## config.mk

```make
export PLATFORM = ihp-sg13g2
export DESIGN_NAME = sseg_bcd_timer
export DESIGN_NICKNAME = d
export VERILOG_FILES = /design/src/rtl/sseg_bcd_timer.sv
export SDC_FILE = /design/constraint.sdc
export NUM_CORES = 1
export LEC_CHECK = 0
export BUFFER_PORTS_ARGS = -buffer_cell sg13g2_buf_1
export CAP_MARGIN = 20
export CORE_MARGIN = 20
export CORE_UTILIZATION = 59
export CTS_CLUSTER_SIZE = 7
export DETAILED_ROUTE_END_ITERATION = 10
export GPL_TIMING_DRIVEN = 0
export PLACE_DENSITY = 0.89
export SYNTH_ARGS = -nofsm -noshare
export SYNTH_HDL_FRONTEND = slang
export SYNTH_SLANG_ARGS = --single-unit
```

## constraint.sdc

```tcl
create_clock -name sysclk -period 1.8 [get_ports sysclk]
set_input_delay 0.36 -clock sysclk [delete_from_list [all_inputs] [get_ports sysclk]]
set_output_delay 0.36 -clock sysclk [all_outputs]
set_load 0.03 [all_outputs]
```

## src/rtl/sseg_bcd_timer.sv

```systemverilog
// BCD up/down timer with a multiplexed, active-low seven-segment display.
// Define SSEG_TIMER_BLANK_LZ_EN to blank leading-zero digits (digit 0 always shown).
module sseg_bcd_timer #(
    parameter int CLK_HZ      = 100_000_000,
    parameter int TICK_HZ     = 10,
    parameter int N_DIGITS    = 4,
    parameter int REFRESH_DIV = 100_000
) (
    input  logic                  sysclk,
    input  logic                  rst,
    input  logic                  SW,
    input  logic                  dir,
    input  logic                  clr,
    input  logic                  load,
    input  logic [4*N_DIGITS-1:0] load_val,
    output logic [4*N_DIGITS-1:0] count,
    output logic                  wrap,
    output logic [7:0]            sseg,
    output logic [7:0]            AN
);

    localparam int TICK_DIV = CLK_HZ / TICK_HZ;
    localparam int W        = 4 * N_DIGITS;
    localparam int PW       = $clog2(TICK_DIV);
    localparam int RW       = $clog2(REFRESH_DIV);
    localparam int IW       = (N_DIGITS > 1) ? $clog2(N_DIGITS) : 1;

    localparam logic [PW-1:0] PRESC_MAX = PW'(TICK_DIV - 1);
    localparam logic [RW-1:0] REF_MAX   = RW'(REFRESH_DIV - 1);
    localparam logic [IW-1:0] IDX_MAX   = IW'(N_DIGITS - 1);

    logic [PW-1:0] presc;
    logic          tick;
    logic [W:0]    stepped;
    logic [RW-1:0] ref_cnt;
    logic [IW-1:0] idx;
    logic [3:0]    digit;
    logic          blank;

    function automatic logic [W-1:0] sanitize(input logic [W-1:0] v);
        logic [W-1:0] r;
        r = v;
        for (int i = 0; i < N_DIGITS; i++)
            if (v[4*i +: 4] > 4'd9) r[4*i +: 4] = 4'd0;
        return r;
    endfunction

    // Returns {ripple_out, next}; ripple_out set means every digit rolled over.
    function automatic logic [W:0] bcd_step(input logic [W-1:0] v, input logic down);
        logic [W-1:0] r;
        logic         ripple;
        r      = v;
        ripple = 1'b1;
        for (int i = 0; i < N_DIGITS; i++) begin
            if (ripple) begin
                if (!down) begin
                    if (v[4*i +: 4] == 4'd9) begin
                        r[4*i +: 4] = 4'd0;
                    end else begin
                        r[4*i +: 4] = v[4*i +: 4] + 4'd1;
                        ripple      = 1'b0;
                    end
                end else begin
                    if (v[4*i +: 4] == 4'd0) begin
                        r[4*i +: 4] = 4'd9;
                    end else begin
                        r[4*i +: 4] = v[4*i +: 4] - 4'd1;
                        ripple      = 1'b0;
                    end
                end
            end
        end
        return {ripple, r};
    endfunction

    function automatic logic [7:0] decode(input logic [3:0] d);
        logic [7:0] s;
        case (d)
            4'd0:    s = 8'hC0;
            4'd1:    s = 8'hF9;
            4'd2:    s = 8'hA4;
            4'd3:    s = 8'hB0;
            4'd4:    s = 8'h99;
            4'd5:    s = 8'h92;
            4'd6:    s = 8'h82;
            4'd7:    s = 8'hF8;
            4'd8:    s = 8'h80;
            4'd9:    s = 8'h90;
            default: s = 8'hFF;
        endcase
        return s;
    endfunction

    assign tick = SW && (presc == PRESC_MAX);

    always_comb stepped = bcd_step(count, dir);
    always_comb digit   = count[4*idx +: 4];

`ifdef SSEG_TIMER_BLANK_LZ_EN
    // NOTE: blank gets its default before the loop so no path leaves it unassigned (no latch).
    always_comb begin
        blank = (idx != '0);
        for (int i = 0; i < N_DIGITS; i++)
            if (i >= int'(idx) && count[4*i +: 4] != 4'd0) blank = 1'b0;
    end
`else
    assign blank = 1'b0;
`endif

    // NOTE: registers use non-blocking (<=) so every flop samples pre-edge values.
    always_ff @(posedge sysclk or negedge rst) begin
        if (!rst) begin
            presc <= '0;
        end else if (clr) begin
            presc <= '0;
        end else if (SW) begin
            presc <= (presc == PRESC_MAX) ? '0 : presc + PW'(1);
        end
    end

    // clr beats load beats tick; a tick coinciding with load is dropped.
    always_ff @(posedge sysclk or negedge rst) begin
        if (!rst) begin
            count <= '0;
            wrap  <= 1'b0;
        end else begin
            wrap <= 1'b0;
            if (clr) begin
                count <= '0;
            end else if (load) begin
                count <= sanitize(load_val);
            end else if (tick) begin
                count <= stepped[W-1:0];
                wrap  <= stepped[W];
            end
        end
    end

    always_ff @(posedge sysclk or negedge rst) begin
        if (!rst) begin
            ref_cnt <= '0;
            idx     <= '0;
        end else if (ref_cnt == REF_MAX) begin
            ref_cnt <= '0;
            idx     <= (idx == IDX_MAX) ? '0 : idx + IW'(1);
        end else begin
            ref_cnt <= ref_cnt + RW'(1);
        end
    end

    always_ff @(posedge sysclk or negedge rst) begin
        if (!rst) begin
            sseg <= 8'hFF;
            AN   <= 8'hFF;
        end else begin
            sseg <= blank ? 8'hFF : decode(digit);
            AN   <= ~(8'd1 << idx);
        end
    end

endmodule

```

==> results.py, run 1 <==
metrics = {
    "min_path": {
        "min_path_type": "input pin to flip-flop",
        "hold_start": "load_val[12]",
    },
    "global_routing": {
        "overflow": 0,
        "busiest_layer": "Metal2",
        "use_metal3_pct": 13.5,
        "grt_pass1_vias": 3845,
        "grt_pass1_wl_mm": 25.0,
        "use_metal2_pct": 24.0,
        "gr-usage-metal4_pct": 0.403,
        "grt_start_max_net_pins": 17,
        "globalRouteTotalUtil_pct": 9.15,
        "grt_antenna_before_repair": 0,
    },
    "run_status": {
        "violations": "max-fanout violations",
        "status": "finished with violations",
    },
    "sta": {
        "whs_ns": 0.189,
        "clock_skew_ns": 0.00407,
        "worst_slew_pin_slew_ns": 0.339,
        "setup_tns_ns": 0,
        "max_freq_ghz": 0.620,
        "finalMaxSlewViolations": 0,
        "finalHoldViolCount": 0,
        "slew_headroom_pct": 86.5,
        "setup_violations": 0,
        "fin_crit_ns": 1.61,
        "rsz0062_at_grt": "false",
        "timing.final.crit_share_pct": 89.6,
        "drv_fanout": 1,
    },
    "pwr": {
        "internal-power_w": 0.00294,
        "pwr-share-clk_pct": 31.3,
        "p_sw_w": 0.000666,
        "p_leak_nw": 280,
        "p_comb_share_pct": 8.7,
        "power.density_nw_per_um2": 407,
        "switching_share_pct": 18.5,
        "vdd_drop_max_uv": 10100,
        "seq_power_share_pct": 60.0,
    },
    "final_layout": {
        "fin_cells": 613,
        "finalNetCount": 628,
        "n_antenna_cell": 0,
        "drive_above_1_share_pct": 5.87,
        "final_cell_mix": "buf_1 (110), dfrbpq_1 (71), nor2_1 (61)",
        "mostFrequentLayoutCell": "buf_1",
        "area_delta_synth_final_pct": 13.0,
    },
    "worst_setup_path": {
        "crit_path_max_fanout": 8,
        "r2r_start": "count[0]$_DFFE_PN0P_",
        "worstSetupStartpointType": "input pin",
        "critPathCaptureType": "flip-flop",
        "worstPathArrival_ns": 1.80,
        "crit_required_ns": 1.99,
        "startpoint": "SW",
        "path_class": "input pin to flip-flop",
    },
    "synthesis": {
        "yosysTopAreaCell": "dfrbpq_1",
        "synth-seq-cells": 71,
        "synthCells": 507,
        "yosys.area.top_type_share_pct": 44.3,
        "synth.avg_cell_area_um2": 15.5,
        "yosysWarnings": 1,
        "synthTopCellsByArea": "dfrbpq_1 (44%), nor2_1 (5.6%), xor2_1 (5.0%), o21ai_1 (3.4%), buf_1 (3.1%)",
        "yosysUniqueCellTypes": 35,
        "synth_ff_type": "dfrbpq_1",
        "synthesis.area_um2": 7850,
        "yosysSeqAreaShare_pct": 44.3,
    },
    "die": {
        "io_pins": 55,
        "initial_core_util_pct": 62.4,
        "tapcell.inserted": 0,
        "core_area_um2": 12600,
        "die_w_um": 155,
        "die_area_um2": 24100,
        "die_h_um": 155,
        "rows": 29,
    },
    "routing": {
        "drt_iter0_drc": 378,
        "vias": 4015,
        "antenna_left": 0,
        "dr.pass1.iters": 4,
        "vias_per_cell": 6.55,
        "wl_metal3_mm": 6.74,
        "wl_mm": 15.9,
        "wl_per_cell_um": 25.9,
        "route.detailed.drc": 0,
        "wl_metal4_um": 817,
        "drt-metal2-wl_mm": 8.30,
    },
    "place": {
        "placedCellCount": 587,
        "hpwl_mm": 12.3,
        "port_buffers": 46,
        "gp_congestion": 0.516,
    },
    "cts": {
        "cts_max_path_buffers": 2,
        "cts.htree.levels": 4,
        "tritoncts": "done",
        "cts_resized": 0,
        "clk_latency_ns": 0.33,
        "cts-hold-fix-buffers": 0,
        "cts-buffers-inserted": 17,
        "numClockSinks": 71,
        "cts_setup_buffers": 0,
        "cts.reportedPaths.clkPinSlew_ns": 0.04,
        "cts-root-buf": "buf_4",
    },
    "job": {
        "drv_cap": 0,
    },
}
==> synth_stat cells, drive strengths merged (15+ instances only) <==
cell / n
o21ai: 29
inv: 34
nand2b: 15
buf: 42
nand2: 34
xnor2: 16
nand4: 17
a21oi: 27
dfrbpq: 71
nor2: 61
nor3: 24
nand3: 21
xor2: 27
==> power by group through the flow <==
| stage | combinational [W] | sequential [W] | clock (W) |
|---|---|---|---|
| 5_1_grt | 0.000342 | 0.00217 | 0.00122 |
| 3_5_place_dp | 0.000308 | 0.00219 | 0 |
| 4_1_cts | 0.000311 | 0.00217 | 0.00115 |
| 3_3_place_gp | 0.000279 | 0.00219 | 0 |
| 6_report | 0.000314 | 0.00217 | 0.00113 |
| 2_1_floorplan | 0.000180 | 0.00220 | 0 |
==> state kept, by name (all words and copies together), names as in the netlist <==
register,cells
ref_cnt,17
presc,24
AN,4
idx,2
count,16
wrap,1
sseg,7
==> metrics by stage <==
| step | cell area, um^2 | util (%) | setup slack (ns) | total power [W] |
|---|---|---|---|---|
| floorplan | 7880 | - | 0.282 | 0.00238 |
| global placement | 8210 | 65.3 | -0.450 | 0.00247 |
| detailed placement | 8430 | 67.0 | -0.122 | 0.00250 |
| CTS | 8870 | 70.6 | 0.225 | 0.00362 |
| finish | 8870 | 70.6 | 0.186 | 0.00361 |
| global route | 8870 | 70.6 | 0.0934 | 0.00373 |
==> final timing paths <==
| kind | slack (ns) | cells after the start | endpoint |
|---|---|---|---|
| min in group asynchronous | 0.54 | 3 | presc[8]$_DFFE_PN0P_ |
| max in group asynchronous | 0.66 | 5 | presc[1]$_DFFE_PN0P_ |
| hold / removal | 0.19 | 3 | count[12]$_DFFE_PN0P_ |
| hold reg to reg | 0.30 | 1 | ref_cnt[3]$_DFF_PN0_ |
| setup reg to reg | 0.20 | 9 | count[15]$_DFFE_PN0P_ |
| setup / recovery | 0.19 | 10 | count[15]$_DFFE_PN0P_ |
==> layout make-up <==
type	instances	area (um^2)
tie cells	5	36.3
plain buffers	42	368
clock inverters	9	49.0
fillers	590	3700
multi-input cells	359	3810
repair buffers	76	552
clock buffers	17	392
flip-flops and latches	71	3480
inverters	34	185
==> worst max-delay path, stage by stage <==
cell,delay (ns)
buf_8,0.06
buf_1,0.17
and3_2,0.19
buf_4,0.11
nand3_1,0.24
nor4_2,0.17
and4_1,0.19
buf_2,0.11
nor2_1,0.04
a221oi_1,0.16
==> logic make-up after synthesis <==
logic type,Yosys count,share of synthesized area (%)
mux,14,4.25
simple gates,221,25.9
other cells,1,0.0924
flops,71,44.3
xor+xnor,43,7.95
buf+inv,76,7.05
compound gates,81,10.5
==> routing by layer <==
layer | part of all wire [%] | up-vias
Metal1 | - | 1987
Metal2 | 52 | 1853
Metal3 | 42 | 168
Metal4 | 5.1 | 7
Metal5 | 0.28 | -
Power figures use the tool's default switching activity.
==> inputs of run 2 (changes only) <==
--- a/config.mk
+++ b/config.mk
@@ -13,6 +13,7 @@
 export DETAILED_ROUTE_END_ITERATION = 10
 export GPL_TIMING_DRIVEN = 0
 export PLACE_DENSITY = 0.89
+export REMOVE_ABC_BUFFERS = 1
 export SYNTH_ARGS = -nofsm -noshare
 export SYNTH_HDL_FRONTEND = slang
 export SYNTH_SLANG_ARGS = --single-unit
==> run 2 against run 1 <==
  * Critical path depth down 4
  * Die area unchanged
  * Combinational power decreased by 6.7%
  * Sequential share of layout area grew 1.2 points
  * Cell area is 2.9% lower
  * Via count decreased by 4.1%
  * Fmax shrank 2.0%
  * Critical path type is now flip-flop to flip-flop
  * Largest cell class unchanged
  * Register-to-register slack worse by 0.05 ns
  * Clock power about the same
  * Sequential power barely moved
  * Hold slack worse by 0.031 ns
  * The flow still finishes with violations (max-fanout violations)
  * Power shrank 0.59%
==> results.py, run 2 (synthesis results as in run 1) <==
metrics = {
    "final_layout": {
        "regMostFlops": "presc",
        "final_util_pct": 68.5,
        "n_antenna_cell": 0,
        "area_delta_synth_final_pct": 9.71,
        "final_cell_mix": "buf_1 (88), dfrbpq_1 (71), nor2_1 (61)",
        "finalNetCount": 599,
        "largest_reg_flops": 24,
        "reg_top3": "presc: 24 flops, ref_cnt: 17 flops, count: 16 flops",
        "drive_above_1_share_pct": 5.14,
        "mostFrequentLayoutCell": "buf_1",
        "fill_cells": 592,
    },
    "pwr": {
        "internal-power_w": 0.00293,
        "p_sw_w": 0.000654,
        "p_leak_nw": 293,
        "switching_share_pct": 18.2,
        "power.density_nw_per_um2": 417,
        "p_comb_share_pct": 8.2,
        "vdd_drop_max_uv": 7360,
        "seq_power_share_pct": 60.5,
        "pwr-share-clk_pct": 31.3,
    },
    "routing": {
        "dr.pass1.iters": 4,
        "wl_mm": 15.3,
        "route.detailed.drc": 0,
        "vias": 3850,
        "drt_iter0_drc": 296,
        "vias_per_cell": 6.59,
        "antenna_left": 0,
        "wl_per_cell_um": 26.2,
    },
    "die": {
        "tapcell.inserted": 0,
        "die_h_um": 155,
        "initial_core_util_pct": 62.4,
        "die_area_um2": 24100,
        "die_w_um": 155,
        "rows": 29,
        "io_pins": 55,
        "core_area_um2": 12600,
    },
    "min_path": {
        "min_path_type": "input pin to flip-flop",
    },
    "cts": {
        "cts.htree.levels": 4,
        "cts.reportedPaths.clkPinSlew_ns": 0.03,
        "tritoncts": "done",
        "cts_max_path_buffers": 2,
        "cts-root-buf": "buf_4",
        "numClockSinks": 71,
        "clk_latency_ns": 0.33,
        "cts-buffers-inserted": 17,
    },
    "worst_setup_path": {
        "path_class": "flip-flop to flip-flop",
        "worstPathArrival_ns": 1.85,
        "crit_buf_inv": 0,
        "crit_family": "simple AND/OR/NAND/NOR gates",
        "max_stage_delay_ns": 0.32,
        "worstPathCellList": "nand4_1 -> nor3_2 -> and4_1 -> nand4_1 -> nand3b_1 -> o21ai_1",
        "critPathCaptureType": "flip-flop",
        "rrSetupSlack_ns": 0.15,
        "crit_path_max_fanout": 7,
        "crit_required_ns": 2.01,
        "cpMaxStageDelayCell": "nand4_1",
        "worstSetupStartpointType": "flip-flop",
        "crit_path_frequent_cell": "nand4_1",
    },
    "global_routing": {
        "grt_pass1_wl_mm": 24.2,
        "grt_pass1_vias": 3778,
        "grt_start_max_net_pins": 17,
        "globalRouteTotalUtil_pct": 8.86,
        "grt_antenna_before_repair": 0,
        "overflow": 0,
    },
    "sta": {
        "drv_fanout": 1,
        "clock_skew_ns": 0.00293,
        "max_freq_ghz": 0.608,
        "setup_violations": 0,
        "setup_tns_ns": 0,
        "finalMaxSlewViolations": 0,
        "rsz0062_at_grt": "false",
        "timing.final.crit_share_pct": 91.4,
        "finalHoldViolCount": 0,
        "fin_crit_ns": 1.65,
        "worst_slew_pin_slew_ns": 0.355,
        "slew_headroom_pct": 85.8,
    },
    "place": {
        "hpwl_mm": 11.7,
        "port_buffers": 49,
        "gp_congestion": 0.525,
    },
    "job": {
        "drv_cap": 0,
    },
    "run_status": {
        "status": "finished with violations",
        "violations": "max-fanout violations",
    },
}
==> run 2: changes by cell type in the layout (fill, tap and decap cells not counted) <==
cell / change
buf_8: -3
buf_1: -22
nor3_1: -1
nor3_2: +1
buf_2: -4
==> run 2: power by group through the flow <==
stage	Sequential, W	Clock [W]	Combinational (W)
detailed placement	0.00219	0	0.000287
CTS	0.00217	0.00114	0.000290
finish	0.00217	0.00112	0.000293
floorplan	0.00222	0	0.000140
global route	0.00217	0.00121	0.000320
global placement	0.00222	0	0.000238
==> run 2: cell type report <==
| type | instances | area (um^2) | area share (%) |
|---|---|---|---|
| clock buffer | 17 | 392 | 4.55 |
| multi-input combinational | 359 | 3820 | 44.3 |
| inverter | 34 | 185 | 2.15 |
| sequential | 71 | 3480 | 40.4 |
| timing repair buffer | 89 | 653 | 7.58 |
| tie | 5 | 36.3 | 0.421 |
| clock inverter | 9 | 49.0 | 0.569 |
==> run 2: path summary, 6_finish.rpt <==
check                                           from                     to  cells past startpoint
worst min register to register    idx[0]$_DFFE_PN0P_        AN[2]$_DFF_PN1_                      1
min in group asynchronous                        rst  count[14]$_DFFE_PN0P_                      2
worst max-delay path            presc[3]$_DFFE_PN0P_  presc[23]$_DFFE_PN0P_                      6
worst min-delay path                             clr   count[0]$_DFFE_PN0P_                      2
worst max register to register  presc[3]$_DFFE_PN0P_  presc[23]$_DFFE_PN0P_                      6
max in group asynchronous                        rst  presc[21]$_DFFE_PN0P_                      4
==> run 2: metrics by stage <==
stage	total power [W]	cell area [um^2]	worst slack (ns)	cells	hold WS [ns]
3_5_place_dp	0.00248	8150	-0.284	557	0.277
2_1_floorplan	0.00236	7510	0.344	469	0.261
3_3_place_gp	0.00245	7870	-0.460	518	0.271
6_report	0.00359	8610	0.154	584	0.158
4_1_cts	0.00360	8590	0.0638	583	0.143
5_1_grt	0.00370	8610	0.0577	584	0.128
==> run 2: layer usage <==
layer	routed length, um	up-vias	part of all wire [%]	global-route usage, %
Metal5	4	-	0.026	0
Metal4	890	2	5.8	0.230
Metal3	6110	164	40	12.6
Metal2	8270	1758	54	24.1
Metal1	-	1926	-	-
==> run 2: repair_timing <==
action                     4_1_cts  5_1_grt
setup buffers                    0        1
resized for setup                0        1
hold buffers                     0        0
hold endpoints to repair         0        0
setup endpoints to repair        0        8
==> inputs of run 3 (changes only) <==
--- a/config.mk
+++ b/config.mk
@@ -5,14 +5,15 @@
 export SDC_FILE = /design/constraint.sdc
 export NUM_CORES = 1
 export LEC_CHECK = 0
-export BUFFER_PORTS_ARGS = -buffer_cell sg13g2_buf_1
 export CAP_MARGIN = 20
 export CORE_MARGIN = 20
-export CORE_UTILIZATION = 59
+export CORE_UTILIZATION = 61
+export CTS_CLUSTER_DIAMETER = 120
 export CTS_CLUSTER_SIZE = 7
 export DETAILED_ROUTE_END_ITERATION = 10
+export DONT_BUFFER_PORTS = 1
 export GPL_TIMING_DRIVEN = 0
-export PLACE_DENSITY = 0.89
+export PLACE_DENSITY = 0.87
 export REMOVE_ABC_BUFFERS = 1
 export SYNTH_ARGS = -nofsm -noshare
 export SYNTH_HDL_FRONTEND = slang
==> run 3 against run 2 <==
  * The flow still finishes with violations (max-fanout violations)
  * Sequential power hardly changed
  * Global-route usage fell by 0.91 points
  * Register-to-register slack is essentially flat
  * Hold slack lost 0.075 ns
  * Non-clock buffer count is 72 lower
  * Utilization is 3.4 points lower
  * Combinational power decreased by 33%
  * Count of clock-buffer cells in the layout did not move
  * First-iteration DRC count decreased by 7.8%
  * Critical path type unchanged
  * Largest cell class unchanged
  * Largest power group unchanged
==> results.py, run 3 (synthesis results as in run 1) <==
metrics = {
    "run_status": {
        "status": "finished with violations",
        "violations": "max-fanout violations",
    },
    "die": {
        "die_w_um": 153,
        "rows": 29,
        "initial_core_util_pct": 63.2,
        "die_h_um": 153,
        "die_area_um2": 23500,
        "io_pins": 55,
        "tapcell.inserted": 0,
        "core_area_um2": 12400,
    },
    "routing": {
        "wl_mm": 13.7,
        "dr.pass1.iters": 5,
        "wl_per_cell_um": 26.7,
        "drt_iter0_drc": 273,
        "antenna_left": 0,
        "route.detailed.drc": 0,
        "vias": 3614,
        "vias_per_cell": 7.06,
    },
    "global_routing": {
        "use_metal2_pct": 21.1,
        "use_metal3_pct": 11.6,
        "gr-usage-metal4_pct": 0.311,
        "grt_antenna_before_repair": 0,
        "grt_pass1_vias": 3334,
        "grt_pass1_wl_mm": 21.6,
        "grt_start_max_net_pins": 72,
        "overflow": 0,
        "globalRouteTotalUtil_pct": 7.95,
        "busiest_layer": "Metal2",
    },
    "final_layout": {
        "final_cell_mix": "dfrbpq_1 (71), nor2_1 (61), inv_1 (43)",
        "drive_above_1_share_pct": 5.66,
        "regMostFlops": "presc",
        "n_antenna_cell": 0,
        "fin_cells": 512,
        "finalNetCount": 527,
        "area_delta_synth_final_pct": 2.96,
        "mostFrequentLayoutCell": "dfrbpq_1",
        "largest_reg_flops": 24,
        "reg_top3": "presc: 24 flops, ref_cnt: 17 flops, count: 16 flops",
    },
    "worst_setup_path": {
        "reg2regPathDepth": 6,
        "critPathCaptureType": "flip-flop",
        "r2r-end": "count[15]$_DFFE_PN0P_",
        "max_stage_delay_ns": 0.37,
        "worstPathCellList": "nand2b_1 -> mux2_1 -> nor3_1 -> and4_1 -> nor2_1 -> a221oi_1",
        "crit_buf_inv": 0,
        "crit_family": "simple AND/OR/NAND/NOR gates",
        "crit_path_max_fanout": 9,
        "r2r_start": "count[8]$_DFFE_PN0P_",
        "worstPathArrival_ns": 1.85,
        "path_class": "flip-flop to flip-flop",
        "rrSetupSlack_ns": 0.14,
        "worstSetupStartpointType": "flip-flop",
        "crit_required_ns": 1.99,
        "cpMaxStageDelayCell": "dfrbpq_1",
    },
    "sta": {
        "clock_skew_ns": 0.00578,
        "rsz0062_at_grt": "false",
        "finalMaxSlewViolations": 0,
        "setup_tns_ns": 0,
        "fin_crit_ns": 1.66,
        "finalHoldViolCount": 0,
        "timing.final.crit_share_pct": 92.2,
        "setup_violations": 0,
        "slew_headroom_pct": 86.9,
        "max_freq_ghz": 0.602,
        "worst_slew_pin_slew_ns": 0.328,
        "drv_fanout": 1,
    },
    "cts": {
        "cts-buffers-inserted": 17,
        "tritoncts": "done",
        "cts.reportedPaths.clkPinSlew_ns": 0.03,
        "cts_resized": 0,
        "cts_max_path_buffers": 2,
        "clk_latency_ns": 0.34,
        "cts-root-buf": "buf_4",
        "cts.htree.levels": 4,
        "numClockSinks": 71,
    },
    "place": {
        "gp_congestion": 0.533,
        "hpwl_mm": 10.2,
        "port_buffers": 0,
        "placedCellCount": 485,
    },
    "min_path": {
        "min_path_type": "input pin to flip-flop",
        "hold_start": "clr",
        "whs_path_depth": 1,
        "timing.hold.worst_endpoint": "presc[2]$_DFFE_PN0P_",
    },
    "pwr": {
        "total_power_w": 0.00352,
        "power.density_nw_per_um2": 435,
        "p_leak_nw": 317,
        "vdd_drop_max_uv": 5340,
    },
    "job": {
        "drv_cap": 0,
    },
}
[run 3: worst max path at each step]
stage                              start               endpoint  slack, ns  depth (start not counted)
finish              count[8]$_DFFE_PN0P_  count[15]$_DFFE_PN0P_       0.14                          6
global route        count[8]$_DFFE_PN0P_  count[13]$_DFFE_PN0P_      0.009                          6
CTS                 count[0]$_DFFE_PN0P_  count[10]$_DFFE_PN0P_        0.1                          7
detailed placement                    SW  count[10]$_DFFE_PN0P_       0.09                          6
global placement                      SW  count[10]$_DFFE_PN0P_       0.11                          6
floorplan                             SW  count[14]$_DFFE_PN0P_       0.34                          6
[run 3: timing repair]
item / 4_1_cts / 5_1_grt
hold buffers: 0 / 0
setup endpoints to repair: 0 / 5
setup buffers: 0 / 1
[run 3: worst reg2reg max path: stages (launching register included)]
cell and delay (ns):
dfrbpq_1 0.37, nand2b_1 0.20, mux2_1 0.16, nor3_1 0.26
and4_1 0.32, nor2_1 0.07, a221oi_1 0.14
[run 3: area by class of cell]
cell class	instances	area, um^2
Clock buffer	17	392
Sequential cell	71	3480
Multi-Input combinational cell	359	3810
Clock inverter	9	49.0
Tie cell	5	36.3
Inverter	34	185
Fill cell	574	4330
Timing Repair Buffer	17	131
[run 3: routing by layer]
layer / up-vias / wire, um
Metal5: - / 1
Metal4: 2 / 724
Metal3: 142 / 5720
Metal2: 1692 / 7220
Metal1: 1778 / -
[run 3: through the flow]
stage / area (um^2) / setup slack [ns] / hold WS (ns) / util, %
floorplan: 7510 / 0.344 / 0.261 / -
detailed placement: 7630 / 0.0903 / 0.274 / 61.4
finish: 8080 / 0.140 / 0.0837 / 65.1
global route: 8080 / 0.00904 / 0.0641 / 65.1
CTS: 8070 / 0.0971 / 0.0807 / 65.0
global placement: 7510 / 0.113 / 0.270 / 60.5
[run 3: report_power, final]
group	switching (W)	internal [W]
clock	0.000442	0.000685
combinational	0.000126	0.0000716
sequential	0.0000383	0.00215
total	0.000606	0.00291
